<file path="config.mk">
export PLATFORM = ihp-sg13g2
export DESIGN_NAME = add_order_encoder_flat
export DESIGN_NICKNAME = d
export VERILOG_FILES = /design/src/rtl/add_order_encoder_if.sv /design/src/rtl/add_order_encoder.sv /design/src/flat_wrapper.sv
export SDC_FILE = /design/constraint.sdc
export NUM_CORES = 1
export LEC_CHECK = 0
export BUFFER_PORTS_ARGS = -buffer_cell sg13g2_buf_2
export CORE_MARGIN = 20
export CORE_UTILIZATION = 45
export DETAILED_ROUTE_END_ITERATION = 8
export GPL_TIMING_DRIVEN = 0
export PLACE_DENSITY = 0.75
export SETUP_SLACK_MARGIN = 0.4
export SYNTH_ARGS = -nofsm -noshare
export SYNTH_HDL_FRONTEND = slang
export SYNTH_SLANG_ARGS = --single-unit
</file>
<file path="constraint.sdc">
create_clock -name clk -period 8.4 [get_ports clk]
set_clock_uncertainty 0.2 [all_clocks]
set_input_delay 0 -clock clk [delete_from_list [all_inputs] [get_ports clk]]
set_output_delay 0 -clock clk [all_outputs]
set_load 0.02 [all_outputs]
</file>
<file path="src/rtl/add_order_encoder_if.sv">
// add_order_encoder_if: field-bundle input handshake plus byte-stream output
// handshake of the ITCH Add Order encoder. The encoder owns the master side.
interface add_order_encoder_if;
    // field bundle (valid/ready)
    logic        in_valid;
    logic        in_ready;
    logic [63:0] order_ref;
    logic        buy_sell;
    logic [31:0] shares;
    logic [31:0] stock;
    logic [31:0] price;

    // byte stream (valid/ready)
    logic        out_valid;
    logic        out_ready;
    logic [7:0]  out_byte;
    logic        out_last;

    // completed-message counter
    logic [15:0] msg_count;

    modport master (
        input  in_valid,
        input  order_ref,
        input  buy_sell,
        input  shares,
        input  stock,
        input  price,
        input  out_ready,
        output in_ready,
        output out_valid,
        output out_byte,
        output out_last,
        output msg_count
    );

    modport slave (
        output in_valid,
        output order_ref,
        output buy_sell,
        output shares,
        output stock,
        output price,
        output out_ready,
        input  in_ready,
        input  out_valid,
        input  out_byte,
        input  out_last,
        input  msg_count
    );
endinterface

</file>
<file path="src/rtl/add_order_encoder.sv">
// add_order_encoder: serializes one ITCH 'A' (Add Order) message from parallel
// fields into a big-endian byte stream with valid/ready flow control.
// Optional feature macro: ADD_ORDER_ENC_LEN_PREFIX_EN prepends the 2-byte
// length prefix 0x00 0x16 to every message (24 bytes instead of 22).
module add_order_encoder #(
    parameter int unsigned IDLE_GAP = 0
) (
    input  logic                clk,
    input  logic                rst,
    add_order_encoder_if.master bus
);

`ifdef ADD_ORDER_ENC_LEN_PREFIX_EN
    localparam int unsigned PREFIX_LEN = 2;
`else
    localparam int unsigned PREFIX_LEN = 0;
`endif
    localparam int unsigned BODY_LEN = 22;
    localparam int unsigned MSG_LEN  = PREFIX_LEN + BODY_LEN;
    localparam int unsigned MSG_BITS = MSG_LEN * 8;
    localparam int unsigned IDX_W    = 5;
    localparam int unsigned GAP_W    = 8;
    localparam int unsigned CNT_W    = 16;
    localparam int unsigned SEL_W    = 8;

    localparam logic [IDX_W-1:0] LAST_IDX = IDX_W'(MSG_LEN - 1);
    localparam logic [GAP_W-1:0] GAP_LOAD = GAP_W'(IDLE_GAP - 1);

    localparam logic [1:0] IDLE = 2'd0;
    localparam logic [1:0] SEND = 2'd1;
    localparam logic [1:0] GAP  = 2'd2;

    logic [1:0]       state_q, state_d;
    logic [IDX_W-1:0] idx_q, idx_d;
    logic [GAP_W-1:0] gap_q, gap_d;
    logic [CNT_W-1:0] cnt_q, cnt_d;

    logic [63:0]      shd_order_ref_q, shd_order_ref_d;
    logic             shd_buy_sell_q, shd_buy_sell_d;
    logic [31:0]      shd_shares_q, shd_shares_d;
    logic [31:0]      shd_stock_q, shd_stock_d;
    logic [31:0]      shd_price_q, shd_price_d;

    logic             in_ready_q, in_ready_d;
    logic             out_valid_q, out_valid_d;
    logic [7:0]       out_byte_q, out_byte_d;
    logic             out_last_q, out_last_d;

    logic [7:0]          side_char;
    logic [MSG_BITS-1:0] frame_c;
    logic [SEL_W-1:0]    bit_base;

    // State, shadow and output registers; reset drops any message in flight
    always_ff @(posedge clk or posedge rst) begin
        if (rst) begin
            state_q         <= IDLE;
            idx_q           <= '0;
            gap_q           <= '0;
            cnt_q           <= '0;
            shd_order_ref_q <= '0;
            shd_buy_sell_q  <= 1'b0;
            shd_shares_q    <= '0;
            shd_stock_q     <= '0;
            shd_price_q     <= '0;
            in_ready_q      <= 1'b0;
            out_valid_q     <= 1'b0;
            out_byte_q      <= 8'h00;
            out_last_q      <= 1'b0;
        end else begin
            state_q         <= state_d;
            idx_q           <= idx_d;
            gap_q           <= gap_d;
            cnt_q           <= cnt_d;
            shd_order_ref_q <= shd_order_ref_d;
            shd_buy_sell_q  <= shd_buy_sell_d;
            shd_shares_q    <= shd_shares_d;
            shd_stock_q     <= shd_stock_d;
            shd_price_q     <= shd_price_d;
            in_ready_q      <= in_ready_d;
            out_valid_q     <= out_valid_d;
            out_byte_q      <= out_byte_d;
            out_last_q      <= out_last_d;
        end
    end

    // Next-state: accept in IDLE, walk the byte index on handshakes, idle gap
    always_comb begin
        state_d         = state_q;
        idx_d           = idx_q;
        gap_d           = gap_q;
        cnt_d           = cnt_q;
        shd_order_ref_d = shd_order_ref_q;
        shd_buy_sell_d  = shd_buy_sell_q;
        shd_shares_d    = shd_shares_q;
        shd_stock_d     = shd_stock_q;
        shd_price_d     = shd_price_q;

        case (state_q)
            IDLE: begin
                // in_ready_q gates acceptance so nothing is taken in the
                // cycle right after reset release
                if (in_ready_q && bus.in_valid) begin
                    shd_order_ref_d = bus.order_ref;
                    shd_buy_sell_d  = bus.buy_sell;
                    shd_shares_d    = bus.shares;
                    shd_stock_d     = bus.stock;
                    shd_price_d     = bus.price;
                    idx_d           = '0;
                    state_d         = SEND;
                end
            end
            SEND: begin
                if (out_valid_q && bus.out_ready) begin
                    if (idx_q == LAST_IDX) begin
                        cnt_d = cnt_q + CNT_W'(1);
                        idx_d = '0;
                        if (IDLE_GAP > 0) begin
                            gap_d   = GAP_LOAD;
                            state_d = GAP;
                        end else begin
                            state_d = IDLE;
                        end
                    end else begin
                        idx_d = idx_q + IDX_W'(1);
                    end
                end
            end
            GAP: begin
                if (gap_q == '0) begin
                    state_d = IDLE;
                end else begin
                    gap_d = gap_q - GAP_W'(1);
                end
            end
            default: begin
                state_d = IDLE;
                idx_d   = '0;
            end
        endcase
    end

    // Output decode from next state: byte selected from next shadow and index
    always_comb begin
        side_char   = shd_buy_sell_d ? 8'h53 : 8'h42;
`ifdef ADD_ORDER_ENC_LEN_PREFIX_EN
        frame_c     = {16'h0016, 8'h41, shd_order_ref_d, side_char,
                       shd_shares_d, shd_stock_d, shd_price_d};
`else
        frame_c     = {8'h41, shd_order_ref_d, side_char,
                       shd_shares_d, shd_stock_d, shd_price_d};
`endif
        bit_base    = SEL_W'(MSG_BITS - 8) - {idx_d, 3'b000};
        in_ready_d  = (state_d == IDLE);
        out_valid_d = (state_d == SEND);
        out_last_d  = out_valid_d && (idx_d == LAST_IDX);
        out_byte_d  = out_valid_d ? frame_c[bit_base +: 8] : 8'h00;
    end

    assign bus.in_ready  = in_ready_q;
    assign bus.out_valid = out_valid_q;
    assign bus.out_byte  = out_byte_q;
    assign bus.out_last  = out_last_q;
    assign bus.msg_count = cnt_q;

endmodule

</file>
<file path="src/flat_wrapper.sv">
// flat-port wrapper written by rule: the top's interface ports become plain ports
module add_order_encoder_flat 
#(
    parameter int unsigned IDLE_GAP = 0
)
  (clk, rst, bus_in_valid, bus_order_ref, bus_buy_sell, bus_shares, bus_stock, bus_price, bus_out_ready, bus_in_ready, bus_out_valid, bus_out_byte, bus_out_last, bus_msg_count);
  add_order_encoder_if bus_i ();
  input  logic clk;
  input  logic rst;
  input wire logic [$bits(bus_i.in_valid)-1:0] bus_in_valid;
  input wire logic [$bits(bus_i.order_ref)-1:0] bus_order_ref;
  input wire logic [$bits(bus_i.buy_sell)-1:0] bus_buy_sell;
  input wire logic [$bits(bus_i.shares)-1:0] bus_shares;
  input wire logic [$bits(bus_i.stock)-1:0] bus_stock;
  input wire logic [$bits(bus_i.price)-1:0] bus_price;
  input wire logic [$bits(bus_i.out_ready)-1:0] bus_out_ready;
  output wire logic [$bits(bus_i.in_ready)-1:0] bus_in_ready;
  output wire logic [$bits(bus_i.out_valid)-1:0] bus_out_valid;
  output wire logic [$bits(bus_i.out_byte)-1:0] bus_out_byte;
  output wire logic [$bits(bus_i.out_last)-1:0] bus_out_last;
  output wire logic [$bits(bus_i.msg_count)-1:0] bus_msg_count;
  assign bus_i.in_valid = bus_in_valid;
  assign bus_i.order_ref = bus_order_ref;
  assign bus_i.buy_sell = bus_buy_sell;
  assign bus_i.shares = bus_shares;
  assign bus_i.stock = bus_stock;
  assign bus_i.price = bus_price;
  assign bus_i.out_ready = bus_out_ready;
  assign bus_in_ready = bus_i.in_ready;
  assign bus_out_valid = bus_i.out_valid;
  assign bus_out_byte = bus_i.out_byte;
  assign bus_out_last = bus_i.out_last;
  assign bus_msg_count = bus_i.msg_count;
  add_order_encoder #(.IDLE_GAP(IDLE_GAP)) u_core (.clk(clk), .rst(rst), .bus(bus_i));
endmodule
</file>
# After elaboration in Yosys (flattened, before gate mapping)
# Cells that the tools add are included.
dict set report op_classes {
  n_addsub 4
  n_mul 0
  div_mod_pow 0
  order_cmp 0
  n_eq_ne 5
  n_shift 1
  mux 21
  bitwise_logic 1
  reduce_logical 8
}
# op count
set op_table {}
lappend op_table {{$mux 32} 6}
lappend op_table {{$shiftx 176x9->8} 1}
lappend op_table {{$mux 64} 2}
lappend op_table {{$mux 5} 4}
lappend op_table {{$add 16x1->16 const B} 1}
lappend op_table {{$pmux 5 s3} 1}
lappend op_table {{$eq 5x5->1 const B} 2}
lappend op_table {{$logic_not 8->1} 1}
lappend op_table {{$mux 2} 4}
lappend op_table {{$mux 8} 1}
lappend op_table {{$sub 8x1->8 const B} 1}
lappend op_table {{$sub 8x8->8 const A} 1}
lappend op_table {{$pmux 2 s3} 1}
lappend op_table {{$add 5x1->5 const B} 1}
lappend op_table {{$eq 2x1->1 const B} 2}
lappend op_table {{$logic_not 2->1} 2}
lappend op_table {{$logic_and 1x1->1} 3}
lappend op_table {{$reduce_and 3->1} 1}
lappend op_table {{$eq 2x2->1 const B} 1}
lappend op_table {{$mux 1} 2}
lappend op_table {{$reduce_and 2->1} 1}
lappend op_table {{$not 1->1} 1}
dict set report word_totals {
  reg_bits 203
  latch_bits 0
  mem_bits_rw 0
  rom_bits 0
  mem_count 0
}

# Logic depth before layout (Yosys ltp)
# Gate-level depths: netlist of the first run.
dict set report logic_depth {
  word_depth 7
  mapped_depth 13
  mapped_depth_nobuf 8
}

# Worst setup path before layout of the first run
# Ideal clock, no wire load.
dict set report synth_timing {
  path_type {register to register}
  from {register u_core.state_q[0]}
  to {register u_core.cnt_q[15] (netlist: u_core.bus.msg_count[15])}
  t_arrival_ps 1621
  required_ps 8076
  path_slack_ps 6455
  path_stages_with_launch 11
  path_cell_list {dfrbpq_1 > buf_4 > nand3_1 > buf_1 > nor4_2 > and4_1 > buf_8 > nand4_1 > nor3_2 > nand4_1 > xnor2_1}
}
dict set report synth_via {
  elab_chain_cells 2
}
# item line
set synth_lines {}
lappend synth_lines {{start, declared} add_order_encoder.sv:33} ;# logic [1:0] state_q, state_d;
lappend synth_lines {{start signal, assigned} add_order_encoder.sv:70} ;# state_q <= state_d;
lappend synth_lines {{$eq 2x1->1} add_order_encoder.sv:98} ;# case (state_q)
lappend synth_lines {{$reduce_and 3->1 (no source line)} -}
lappend synth_lines {{end signal, assigned} add_order_encoder.sv:73} ;# cnt_q <= cnt_d;
lappend synth_lines {{end, declared} add_order_encoder.sv:36} ;# logic [CNT_W-1:0] cnt_q, cnt_d;
# No other way between the ends.
# A chain may end at the register's enable or synchronous reset.

# Worst setup path after layout of the first run
dict set report layout_timing {
  from {register u_core.state_q[1]}
  to {register u_core.shd_price_q[26]}
}
dict set report layout_via {
  elab_chain_cells 2
}
# item line
set layout_lines {}
lappend layout_lines {{$logic_not 2->1} add_order_encoder.sv:98}
lappend layout_lines {{$mux 32} add_order_encoder.sv:98}
lappend layout_lines {{via u_core.shd_price_d[26]} add_order_encoder.sv:42} ;# logic [31:0] shd_price_q, shd_price_d;
lappend layout_lines {{end signal, assigned} add_order_encoder.sv:78} ;# shd_price_q <= shd_price_d;
lappend layout_lines {{end, declared} add_order_encoder.sv:42}
# The timed path passes the listed nets, and every way through them passes these cells.

==> results of run 1 <==
==> metal layers <==
| layer | part of all wire, % | up-vias |
|---|---|---|
| Metal1 | - | 4122 |
| Metal2 | 53 | 4031 |
| Metal5 | 0.46 | - |
| Metal3 | 42 | 264 |
| Metal4 | 4.3 | 8 |
==> final cells by class <==
class / count / area share [%]
multi-input cells: 528 / 30.2
repair buffers: 443 / 20.5
clock buffers: 34 / 5.82
plain buffers: 64 / 2.51
flip-flops and latches: 202 / 40.2
inverters: 37 / 0.832
==> worst max-delay path by stage <==
stage / start / to / slack (ns) / depth (start not counted)
detailed placement: u_core.state_q[1] / u_core.shd_shares_q[23] / 4.89 / 17
floorplan: rst / u_core.bus.in_ready / 4.57 / 1
global placement: rst / u_core.shd_order_ref_q[45] / 3.20 / 2
finish: u_core.state_q[1] / u_core.shd_price_q[26] / 4.83 / 17
CTS: u_core.state_q[1] / u_core.shd_price_q[26] / 4.87 / 17
global route: u_core.state_q[1] / u_core.shd_shares_q[23] / 4.59 / 17
==> per-stage QoR <==
step | std cells | hold WS (ns) | utilization (%) | worst slack [ns] | total power, mW
2_1_floorplan | 831 | -0.104 | - | 4.57 | 2.46
3_3_place_gp | 1022 | -0.0324 | 50.4 | 3.20 | 2.75
3_5_place_dp | 1110 | -0.0289 | 52.0 | 4.89 | 2.80
4_1_cts | 1308 | 0.0135 | 62.5 | 4.87 | 3.67
5_1_grt | 1308 | 0.0409 | 62.5 | 4.59 | 3.83
6_report | 1308 | 0.0316 | 62.5 | 4.83 | 3.70
==> synth_stat cells (all sizes together) <==
cell,count
and4,3
a21o,12
xnor2,16
a221oi,23
nand3b,11
or3,9
a22oi,8
a21oi,18
or4,3
nand3,14
dfrbpq,202
and2,15
mux2,175
nor2b,9
nor3,12
xor2,8
mux4,23
nand2b,20
o21ai,49
nor4,12
or2,11
nand2,37
and3,6
nand4,9
nor2,25
inv,37
buf,64
==> registers in the layout (all words and copies together) (netlist names) <==
register,cells
u_core.bus.out_last,1
u_core.bus.out_byte,8
u_core.bus.msg_count,16
u_core.shd_buy_sell_q,1
u_core.shd_stock_q,32
u_core.shd_price_q,32
u_core.state_q,2
u_core.shd_shares_q,32
u_core.idx_q,5
u_core.bus.in_ready,1
u_core.shd_order_ref_q,64
u_core.gap_q,8
==> power by group through the flow <==
stage / combinational (mW) / clock, mW / sequential, mW
after floorplan: 0.734 / 0 / 1.73
after global placement: 1.01 / 0 / 1.74
after detailed placement: 1.07 / 0 / 1.72
after CTS: 1.13 / 0.829 / 1.71
after global routing: 1.24 / 0.864 / 1.73
final: 1.15 / 0.830 / 1.72
==> cells by family after synthesis <==
group,Yosys count,synth area share (%)
AO/OA/AOI/OAI,110,6.51
XOR/XNOR,24,1.92
buffers and inverters,101,4.54
flip-flops,202,54.5
multiplexers,198,22.3
AND/OR/NAND/NOR,196,10.2
==> tightest hold or removal path, cell delays in order <==
cell            delay [ns]
sg13g2_buf_2          0.06
sg13g2_and2_1         0.07
sg13g2_buf_1          0.08
sg13g2_buf_1          0.14
sg13g2_nand3_1        0.09
sg13g2_nand2_1        0.05
==> qor.json, run 1 <==
{
  "floorplan": {
    "die-area_sq_um": 58000,
    "initial_core_util_pct": 46.0,
    "num_tap_cells": 0,
    "design.portCount": 192,
    "core_area_sq_um": 39400,
    "die_x_um": 241,
    "fp.dieH_um": 241,
    "placement_rows": 52
  },
  "outcome": {
    "result_of_the_run": "completed"
  },
  "sta": {
    "final_min_period_over_clock_period_pct": 42.5,
    "max_freq_mhz": 280,
    "setup_total_negative_slack_ns": 0,
    "fanout_violations": 0,
    "grt_setup_unrepaired": "false",
    "finalWorstPathRequiredPeriod_ns": 3.57,
    "max_slew.worst_pin.slew_ns": 0.440,
    "setup_viol": 0,
    "max-slew-margin-rel_pct": 82.5,
    "hold_viol_final": 0,
    "slew_viol_final": 0
  },
  "routing": {
    "finalWirelength_um": 48400,
    "routed-wl-metal4_um": 2100,
    "via_count": 8425,
    "residual_antenna_violating_net_count_after_detailed_routing": 0,
    "wire_per_inst_um": 37.0,
    "drtIter0Drc": 550,
    "detail_route.drc_violations": 0,
    "firstDrtPassIters": 5,
    "detailed_route_vias_per_instance": 6.44,
    "wl_metal2_um": 25500,
    "metal3RoutedLength_um": 20500
  },
  "clocking": {
    "cts_post_setup_buffers_inserted": 0,
    "insertion_delay_ns": 0.30,
    "cts_repair_resize_count": 0,
    "tritoncts": "done",
    "cts_max_path_buffers": 3,
    "numClockSinks": 202,
    "tritoncts.num_buffers": 31,
    "htreeDepth": 2,
    "holdBufCountCts": 164,
    "cts.clk_slew.worst_paths_ns": 0.03,
    "ctsRootBufferMaster": "sg13g2_buf_8"
  },
  "cells_and_area": {
    "fraction_of_layout_instances_using_a_drive_strength_above_1_pct": 20.9,
    "area_taken_by_multi_input_logic_gates_sq_um": 7430,
    "seq_area_sq_um": 9900,
    "n_antenna_cell": 0,
    "fill_cells": 1810,
    "num-nets-final": 1472,
    "layout_commonest_cell": "sg13g2_buf_2",
    "mostFrequentLayoutCells": "sg13g2_buf_2, sg13g2_dfrbpq_1, sg13g2_mux2_1",
    "fin_area_sq_um": 24600,
    "syn2layout_area_growth_pct": 35.7
  },
  "critical_path": {
    "worst_path_bufs_invs": 14,
    "timing.critical_path.slowest_cell_delay_ns": 0.30,
    "path_common_cell": "sg13g2_buf_1",
    "timing.critical_path.from_type": "flip-flop",
    "timing.critical_path.cells": "buf_2 > nand3b_1 > buf_2 > buf_1 > nor2_1 > buf_1 > buf_2 > buf_1 > buf_2 > buf_1 > buf_2 > buf_1 > buf_4 > buf_1 > buf_4 > buf_1 > mux2_1",
    "timing.setup.critical_path_class": "flip-flop to flip-flop",
    "worst_path_dominant_cell_family": "buffers and inverters",
    "worst_path_max_delay_cell": "sg13g2_buf_1",
    "critical_path.endpoint_type": "flip-flop",
    "reg2reg_to": "u_core.shd_price_q[26]",
    "reg2reg_setup_slack_ns": 4.83,
    "required_ns": 8.38,
    "timing.critical_path.arrival_ns": 3.54,
    "r2r_cells": 17,
    "critPathMaxFanout": 8,
    "r2r_start": "u_core.state_q[1]"
  },
  "global_routing": {
    "grt_pass1_vias": 8831,
    "grtUsageTotal_pct": 10.8,
    "grt_pass1_wl_um": 70500,
    "metal2_usage_pct": 27.6,
    "grt_start_max_net_pins": 9,
    "use_metal4_pct": 0.540,
    "grt_util_metal3_pct": 16.0,
    "antenna_violations_before_repair": 0,
    "overflow": 0,
    "busiest_layer": "Metal2"
  },
  "synth": {
    "yosys-top-cells-area": "sg13g2_dfrbpq_1, sg13g2_mux2_1, sg13g2_mux4_1",
    "yosysSeqAreaShare_pct": 54.5,
    "synthDominantAreaCellType": "sg13g2_dfrbpq_1",
    "yosys_register_bits": 202,
    "postSynthNetCount": 996,
    "syn_area_per_cell_sq_um": 21.8,
    "post_synth_instance_area_sq_um": 18200,
    "yosysWarningCount": 1,
    "synth_top_area_share_pct": 54.5,
    "netlist_instances": 831,
    "netlist-cell-type-count": 34
  },
  "pwr": {
    "peakVddDrop_mv": 2.85,
    "p_int_mw": 2.77,
    "p_clk_share_pct": 22.4,
    "net-switching-power_mw": 0.933,
    "standby_leakage_power_nw": 1150,
    "power_density_nw_per_um2": 150,
    "power_frac_seq_pct": 46.4,
    "sw_frac_of_total_pct": 25.2,
    "power_frac_comb_pct": 31.2
  },
  "worst_hold_path": {
    "worstHoldEndpoint": "u_core.shd_shares_q[1]",
    "hold_path_class": "primary input to flip-flop",
    "min_from": "bus_in_valid",
    "worst_hold_path.num_cells": 6
  },
  "placement": {
    "dpl.hpwl_um": 35700,
    "placement.io_buffers": 191,
    "place.gp.congestion": 0.558,
    "post_dp_cell_area_sq_um": 20500
  },
  "run": {
    "max_cap_viol_count": 0
  }
}
Note: power is estimated with default switching activity, not from simulation.
==> inputs of run 2 (changes only) <==
--- a/config.mk
+++ b/config.mk
@@ -10,7 +10,7 @@
 export CORE_UTILIZATION = 45
 export DETAILED_ROUTE_END_ITERATION = 8
 export GPL_TIMING_DRIVEN = 0
-export PLACE_DENSITY = 0.75
+export PLACE_DENSITY = 0.77
 export SETUP_SLACK_MARGIN = 0.4
 export SYNTH_ARGS = -nofsm -noshare
 export SYNTH_HDL_FRONTEND = slang
==> constraint.sdc (replaced) <==
create_clock -name clk -period 3.1 [get_ports clk]
set_clock_uncertainty 0.2 [all_clocks]
set_input_delay 0 -clock clk [delete_from_list [all_inputs] [get_ports clk]]
set_output_delay 0 -clock clk [all_outputs]
set_load 0.02 [all_outputs]
==> qor.json, run 2 (synthesis results as in run 1) <==
{
  "critical_path": {
    "timing.critical_path.arrival": {"value": 2.53, "unit": "ns", "change": "-1.01 ns"},
    "r2r_start": "u_core.state_q[0]",
    "timing.critical_path.cells": "dlygate4sd3_1 > buf_2 > buf_1 > buf_1 > xor2_1 > a22oi_1 > buf_1 > inv_2 > buf_2 > buf_1 > buf_1 > buf_1 > a221oi_1 > nor4_1 > a21o_1",
    "timing.setup.critical_path_class": "primary input to flip-flop",
    "worst_path_max_delay_cell": "sg13g2_dlygate4sd3_1",
    "r2r_cells": {"value": 12, "change": "-5"},
    "critPathMaxFanout": {"value": 8, "change": "unchanged"},
    "required": {"value": 3.08, "unit": "ns", "change": "-5.30 ns"},
    "timing.critical_path.slowest_cell_delay": {"value": 0.35, "unit": "ns", "change": "+0.05 ns"},
    "reg2reg_setup_slack": {"value": 0.56, "unit": "ns", "change": "-4.27 ns"},
    "timing.critical_path.from_type": "primary input",
    "reg2reg_to": "u_core.bus.out_byte[3]",
    "cp-endpoint": "u_core.bus.out_byte[3]",
    "critical_path.startpoint": "bus_out_ready",
    "critical_path.endpoint_type": "flip-flop",
    "path_common_cell": "sg13g2_buf_1"
  },
  "routing": {
    "via_count": {"value": 8643, "change": "+2.6%"},
    "finalWirelength": {"value": 49200, "unit": "um", "change": "+1.8%"},
    "detail_route.drc_violations": {"value": 0, "change": "unchanged"},
    "wl_metal2": {"value": 26200, "unit": "um", "change": "+2.7%"},
    "firstDrtPassIters": {"value": 5, "change": "unchanged"},
    "detailed_route_vias_per_instance": {"value": 6.59, "change": "+2.4%"},
    "residual_antenna_violating_net_count_after_detailed_routing": {"value": 0, "change": "unchanged"},
    "drtIter0Drc": {"value": 669, "change": "+22%"},
    "highest_routing_layer_actually_used": "Metal5",
    "metal3RoutedLength": {"value": 20700, "unit": "um", "change": "+0.98%"},
    "routed-wl-metal4": {"value": 2180, "unit": "um", "change": "+3.9%"},
    "wire_per_inst": {"value": 37.6, "unit": "um", "change": "+1.5%"}
  },
  "clocking": {
    "ctsRootBufferMaster": "sg13g2_buf_8",
    "tritoncts.num_buffers": {"value": 31, "change": "unchanged"},
    "cts_max_path_buffers": {"value": 3, "change": "unchanged"},
    "cts.clk_slew.worst_paths": {"value": 0.03, "unit": "ns", "change": "about the same"},
    "numClockSinks": {"value": 202, "change": "unchanged"},
    "htreeDepth": {"value": 2, "change": "unchanged"},
    "insertion_delay": {"value": 0.30, "unit": "ns", "change": "about the same"},
    "tritoncts": "done"
  },
  "sta": {
    "max_freq_mhz": 392,
    "hold_viol_final": {"value": 0, "change": "unchanged"},
    "max_slew.worst_pin.slew": {"value": 0.389, "unit": "ns", "change": "-0.0506 ns"},
    "grt_setup_unrepaired": "false",
    "slew_viol_final": {"value": 0, "change": "unchanged"},
    "setup_viol": {"value": 0, "change": "unchanged"},
    "finalWorstPathRequiredPeriod_ns": 2.55,
    "max-slew-margin-rel": {"value": 84.5, "unit": "%", "change": "+2.0 points"},
    "fanout_violations": {"value": 0, "change": "unchanged"},
    "final_min_period_over_clock_period_pct": 82.3
  },
  "global_routing": {
    "grt_pass1_vias": {"value": 8940, "change": "+1.2%"},
    "grt_pass1_wl": {"value": 71200, "unit": "um", "change": "+1.1%"},
    "grtUsageTotal": {"value": 10.9, "unit": "%", "change": "+0.15 points"},
    "grt_start_max_net_pins": {"value": 9, "change": "unchanged"},
    "overflow": {"value": 0, "change": "unchanged"},
    "antenna_violations_before_repair": {"value": 0, "change": "unchanged"}
  },
  "cells_and_area": {
    "most_flop_heavy_register": "u_core.shd_order_ref_q",
    "num-nets-final": {"value": 1475, "change": "+0.20%"},
    "layout_commonest_cell": "sg13g2_buf_2",
    "mostFrequentLayoutCells": "sg13g2_buf_2, sg13g2_dfrbpq_1, sg13g2_mux2_1",
    "stdcell_count": {"value": 1311, "change": "+0.23%"},
    "syn2layout_area_growth_pct": 36.6,
    "fraction_of_layout_instances_using_a_drive_strength_above_1": {"value": 23.0, "unit": "%", "change": "+2.2 points"},
    "largest_register_ffs": {"value": 64, "change": "unchanged"},
    "n_antenna_cell": {"value": 0, "change": "unchanged"}
  },
  "floorplan": {
    "core_area": {"value": 39400, "unit": "sq um", "change": "unchanged"},
    "fp.dieH": {"value": 241, "unit": "um", "change": "unchanged"},
    "placement_rows": {"value": 52, "change": "unchanged"},
    "die-area": {"value": 58000, "unit": "sq um", "change": "unchanged"},
    "die_x": {"value": 241, "unit": "um", "change": "unchanged"},
    "num_tap_cells": {"value": 0, "change": "unchanged"},
    "initial_core_util": {"value": 46.0, "unit": "%", "change": "unchanged"},
    "design.portCount": {"value": 192, "change": "unchanged"}
  },
  "placement": {
    "dpl.hpwl": {"value": 35600, "unit": "um", "change": "-0.23%"},
    "place.gp.congestion": {"value": 0.560, "change": "+0.30%"},
    "placement.io_buffers": {"value": 191, "change": "unchanged"},
    "place_inst": {"value": 1110, "change": "unchanged"}
  },
  "pwr": {
    "total_power": {"value": 10.1, "unit": "mW", "change": "+170%"},
    "power_density": {"value": 407, "unit": "nW/um^2", "change": "+170%"},
    "peakVddDrop": {"value": 9.98, "unit": "mV", "change": "+250%"},
    "standby_leakage_power": {"value": 1150, "unit": "nW", "change": "about the same"}
  },
  "worst_hold_path": {
    "hold_path_class": "primary input to flip-flop"
  },
  "outcome": {
    "result_of_the_run": "completed"
  },
  "run": {
    "max_cap_viol_count": {"value": 0, "change": "unchanged"}
  }
}
-- run 2: cell count changes in the layout (fill, tap and decap cells not counted), moves of 2 or more --
cell / previous run / this run
sg13g2_buf_1: 109 / 84
sg13g2_buf_2: 225 / 245
sg13g2_buf_4: 6 / 10
sg13g2_buf_8: 8 / 10
sg13g2_dlygate4sd3_1: 164 / 166
-- run 2: timing repair --
item | 4_1_cts | 5_1_grt
hold endpoints to repair | 170 | 0
pin swaps | 0 | 1
resized for setup | 20 | 16
hold buffers | 166 | 0
setup buffers | 0 | 1
endpoints found under the setup margin | 52 | 32
-- run 2: worst max-delay path: cells and delay by family --
kind | cells | cell delay [ns]
buffers and inverters | 10 | 1.75
AO/OA/AOI/OAI | 3 | 0.32
AND/OR/NAND/NOR | 1 | 0.27
XOR/XNOR | 1 | 0.16
-- run 2: area by class of cell --
type,count,area [sq um]
repair buffers,446,5190
plain buffers,64,621
flip-flops and latches,202,9900
clock buffers,34,1430
inverters,37,207
fillers,1756,14600
multi-input cells,528,7450
-- run 2: through the flow --
stage / setup WS (ns) / utilization, % / TNS (ns) / area [sq um] / hold WS [ns]
floorplan: 0.954 / - / 0 / 18200 / -0.104
global placement: 0.190 / 50.4 / 0 / 19900 / -0.0327
detailed placement: -0.382 / 52.0 / -7.05 / 20500 / -0.0290
CTS: 0.415 / 62.7 / 0 / 24700 / 0.00238
global route: 0.394 / 62.9 / 0 / 24800 / 0.0291
finish: 0.549 / 62.9 / 0 / 24800 / 0.0238
-- run 2: power by group --
part	internal [mW]	total [mW]	switching [mW]
registers	4.49	4.66	0.164
clock network	1.47	2.25	0.780
logic	1.54	3.17	1.63
-- run 2: routing by layer --
layer   track usage (%)  vias up
Metal1                -     4138
Metal4            0.390       12
Metal3             16.1      337
Metal5           0.0773        -
Metal2             28.5     4156
-- run 2: how the worst min path moves through the flow --
stage	start	cells past startpoint	slack, ns	end
6_report	bus_in_valid	6	0.02	u_core.shd_order_ref_q[2]
5_1_grt	bus_price[8]	4	0.03	u_core.shd_price_q[8]
4_1_cts	bus_in_valid	6	0.002	u_core.shd_shares_q[1]
3_5_place_dp	bus_stock[8]	3	-0.03	u_core.shd_stock_q[8]
3_3_place_gp	bus_order_ref[1]	3	-0.03	u_core.shd_order_ref_q[1]
2_1_floorplan	bus_order_ref[16]	2	-0.10	u_core.shd_order_ref_q[16]
==> inputs of run 3 (changes only) <==
--- a/config.mk
+++ b/config.mk
@@ -10,7 +10,7 @@
 export CORE_UTILIZATION = 45
 export DETAILED_ROUTE_END_ITERATION = 8
 export GPL_TIMING_DRIVEN = 0
-export PLACE_DENSITY = 0.77
+export PLACE_DENSITY = 0.75
 export SETUP_SLACK_MARGIN = 0.4
 export SYNTH_ARGS = -nofsm -noshare
 export SYNTH_HDL_FRONTEND = slang
==> constraint.sdc (replaced) <==
create_clock -name clk -period 2.7 [get_ports clk]
set_clock_uncertainty 0.2 [all_clocks]
set_input_delay 0 -clock clk [delete_from_list [all_inputs] [get_ports clk]]
set_output_delay 0 -clock clk [all_outputs]
set_load 0.02 [all_outputs]
==> qor.json, run 3 (synthesis results as in run 1) <==
{
  "cells_and_area": {
    "fraction_of_layout_instances_using_a_drive_strength_above_1": {"value": 25.3, "unit": "%", "change": "+2.2 points"},
    "final_core_util": {"value": 64.4, "unit": "%", "change": "+1.6 points"},
    "n_antenna_cell": {"value": 0, "change": "unchanged"},
    "fill_cells": {"value": 1731, "change": "-1.4%"},
    "num-nets-final": {"value": 1482, "change": "+0.47%"},
    "largest_register_ffs": {"value": 64, "change": "unchanged"},
    "mostFrequentLayoutCells": "sg13g2_buf_2, sg13g2_dfrbpq_1, sg13g2_mux2_1",
    "syn2layout_area_growth_pct": 40.0,
    "most_flop_heavy_register": "u_core.shd_order_ref_q",
    "fin_area": {"value": 25400, "unit": "sq um", "change": "+2.5%"},
    "layout_commonest_cell": "sg13g2_buf_2"
  },
  "clocking": {
    "tritoncts": "done",
    "cts.clk_slew.worst_paths": {"value": 0.03, "unit": "ns", "change": "about the same"},
    "cts_max_path_buffers": {"value": 3, "change": "unchanged"},
    "tritoncts.num_buffers": {"value": 31, "change": "unchanged"},
    "insertion_delay": {"value": 0.31, "unit": "ns", "change": "about the same"},
    "htreeDepth": {"value": 2, "change": "unchanged"},
    "numClockSinks": {"value": 202, "change": "unchanged"},
    "ctsRootBufferMaster": "sg13g2_buf_8"
  },
  "routing": {
    "firstDrtPassIters": {"value": 4, "change": "-1"},
    "finalWirelength": {"value": 48900, "unit": "um", "change": "-0.62%"},
    "wire_per_inst": {"value": 37.1, "unit": "um", "change": "-1.1%"},
    "residual_antenna_violating_net_count_after_detailed_routing": {"value": 0, "change": "unchanged"},
    "detailed_route_vias_per_instance": {"value": 6.52, "change": "-1.1%"},
    "via_count": {"value": 8590, "change": "-0.61%"},
    "detail_route.drc_violations": {"value": 0, "change": "unchanged"},
    "drtIter0Drc": {"value": 572, "change": "-14%"}
  },
  "critical_path": {
    "timing.critical_path.slowest_cell_delay": {"value": 0.20, "unit": "ns", "change": "-0.15 ns"},
    "path_common_cell": "sg13g2_buf_4",
    "timing.critical_path.arrival": {"value": 2.24, "unit": "ns", "change": "-0.29 ns"},
    "worst_path_max_delay_cell": "sg13g2_a221oi_1",
    "reg2reg_setup_slack": {"value": 0.45, "unit": "ns", "change": "-0.11 ns"},
    "reg2reg_to": "u_core.bus.out_byte[4]",
    "critical_path.endpoint_type": "flip-flop",
    "timing.setup.critical_path_class": "flip-flop to flip-flop",
    "timing.critical_path.from_type": "flip-flop",
    "r2r_cells": {"value": 15, "change": "+3"},
    "required": {"value": 2.68, "unit": "ns", "change": "-0.40 ns"},
    "r2r_start": "u_core.state_q[1]",
    "timing.critical_path.cells": "buf_4 > nand3b_1 > buf_2 > buf_4 > nor2_2 > buf_8 > buf_4 > buf_16 > buf_2 > buf_8 > mux2_1 > mux2_1 > a221oi_1 > o21ai_1 > a21o_1",
    "critPathMaxFanout": {"value": 8, "change": "unchanged"}
  },
  "floorplan": {
    "num_tap_cells": {"value": 0, "change": "unchanged"},
    "core_area": {"value": 39400, "unit": "sq um", "change": "unchanged"},
    "placement_rows": {"value": 52, "change": "unchanged"},
    "initial_core_util": {"value": 46.0, "unit": "%", "change": "unchanged"},
    "die_x": {"value": 241, "unit": "um", "change": "unchanged"},
    "design.portCount": {"value": 192, "change": "unchanged"},
    "fp.dieH": {"value": 241, "unit": "um", "change": "unchanged"},
    "die-area": {"value": 58000, "unit": "sq um", "change": "unchanged"}
  },
  "sta": {
    "hold_viol_final": {"value": 0, "change": "unchanged"},
    "finalWorstPathRequiredPeriod_ns": 2.25,
    "max_slew.worst_pin.slew": {"value": 0.338, "unit": "ns", "change": "-0.0511 ns"},
    "slew_viol_final": {"value": 0, "change": "unchanged"},
    "final_min_period_over_clock_period_pct": 83.4,
    "max-slew-margin-rel": {"value": 86.5, "unit": "%", "change": "+2.0 points"},
    "fanout_violations": {"value": 0, "change": "unchanged"},
    "grt_setup_unrepaired": "true",
    "setup_viol": {"value": 0, "change": "unchanged"},
    "max_freq_mhz": 444
  },
  "outcome": {
    "result_of_the_run": "completed"
  },
  "worst_hold_path": {
    "worstHoldEndpoint": "u_core.shd_shares_q[1]",
    "min_from": "bus_in_valid",
    "worst_hold_path.num_cells": {"value": 6, "change": "unchanged"},
    "hold_path_class": "primary input to flip-flop"
  },
  "pwr": {
    "sw_frac_of_total": {"value": 25.4, "unit": "%", "change": "-0.17 points"},
    "power_density": {"value": 463, "unit": "nW/um^2", "change": "+14%"},
    "total_power": {"value": 11.8, "unit": "mW", "change": "+17%"},
    "p_clk_share": {"value": 21.9, "unit": "%", "change": "-0.4 points"},
    "standby_leakage_power": {"value": 1130, "unit": "nW", "change": "-1.7%"},
    "p_int": {"value": 8.78, "unit": "mW", "change": "+17%"},
    "power_frac_seq": {"value": 45.4, "unit": "%", "change": "-0.8 points"},
    "peakVddDrop": {"value": 13.4, "unit": "mV", "change": "+34%"},
    "net-switching-power": {"value": 2.98, "unit": "mW", "change": "+16%"},
    "power_frac_comb": {"value": 32.7, "unit": "%", "change": "+1.2 points"}
  },
  "global_routing": {
    "grt_start_max_net_pins": {"value": 9, "change": "unchanged"},
    "grt_pass1_vias": {"value": 8847, "change": "-1.0%"},
    "grt_pass1_wl": {"value": 70500, "unit": "um", "change": "-1.1%"},
    "overflow": {"value": 0, "change": "unchanged"},
    "antenna_violations_before_repair": {"value": 0, "change": "unchanged"},
    "grtUsageTotal": {"value": 10.8, "unit": "%", "change": "-0.16 points"}
  },
  "run": {
    "max_cap_viol_count": {"value": 0, "change": "unchanged"}
  },
  "placement": {
    "dpl.hpwl": {"value": 35300, "unit": "um", "change": "-0.76%"},
    "placement.io_buffers": {"value": 191, "change": "unchanged"},
    "post_dp_cell_area": {"value": 20500, "unit": "sq um", "change": "about the same"},
    "place.gp.congestion": {"value": 0.559, "change": "-0.18%"}
  }
}
-- run 3: changes by cell type in the layout (fill, tap and decap cells not counted), moves of 2 or more --
cell,delta
sg13g2_buf_8,+22
sg13g2_buf_2,-13
sg13g2_buf_1,-12
sg13g2_buf_4,+8
sg13g2_nor4_1,-4
sg13g2_nor4_2,+4
sg13g2_buf_16,+3
sg13g2_nor2_1,-3
sg13g2_nor2_2,+3
sg13g2_inv_1,-2
sg13g2_inv_2,+2
-- run 3: metrics by stage --
step,setup TNS [ns],instances,setup slack [ns],hold WS (ns)
floorplan,0,831,0.554,-0.104
global placement,-32.95,1022,-0.241,-0.0322
detailed placement,-24.12,1108,-0.805,-0.0316
CTS,0,1310,0.402,0.000240
global route,0,1318,0.364,0.0161
finish,0,1318,0.449,0.0000763
-- run 3: critical path, delay by kind of cell, from the launching register on --
kind / cells / cell delay (ns)
buf+inv: 8 / 0.80
simple gates: 2 / 0.22
flops: 1 / 0.17
compound gates: 3 / 0.43
mux: 2 / 0.32
-- run 3: layout make-up --
class                           instances  area, sq um  area share (%)
Multi-Input combinational cell        528         7510            29.6
Buffer                                 64          762            3.00
Timing Repair Buffer                  453         5590            22.0
Inverter                               37          210           0.828
Sequential cell                       202         9900            38.9
Clock buffer                           34         1430            5.64
-- run 3: how the worst max path moves through the flow --
stage	startpoint	endpoint	slack [ns]	depth (start not counted)
floorplan	rst	u_core.bus.in_ready	0.55	1
global route	u_core.idx_q[2]	u_core.bus.out_byte[4]	0.36	15
finish	u_core.state_q[1]	u_core.bus.out_byte[4]	0.45	15
global placement	rst	u_core.shd_stock_q[3]	-0.24	2
detailed placement	u_core.state_q[1]	u_core.shd_shares_q[23]	-0.80	17
CTS	u_core.state_q[0]	u_core.bus.out_byte[3]	0.40	12
-- run 3: layer usage --
metal,share of wire [%],wire length [um],track usage (%)
Metal5,0.28,136,0.0416
Metal2,52,25700,27.4
Metal3,42,20800,16.4
Metal4,4.8,2360,0.518
-- run 3: power by group through the flow --
stage	sequential (mW)	clock, mW	combinational, mW
after floorplan	5.35	0	2.28
after global placement	5.37	0	3.16
after detailed placement	5.37	0	3.35
after CTS	5.33	2.57	3.65
after global routing	5.38	2.67	4.08
final	5.34	2.57	3.84
-- run 3: timing repair --
action                                  CTS  global route
pin swaps                                10            19
endpoints found under the setup margin   77            47
resized for setup                        88            38
endpoints found under the hold margin   170             0
setup buffers                             3             8
hold buffers                            165             0
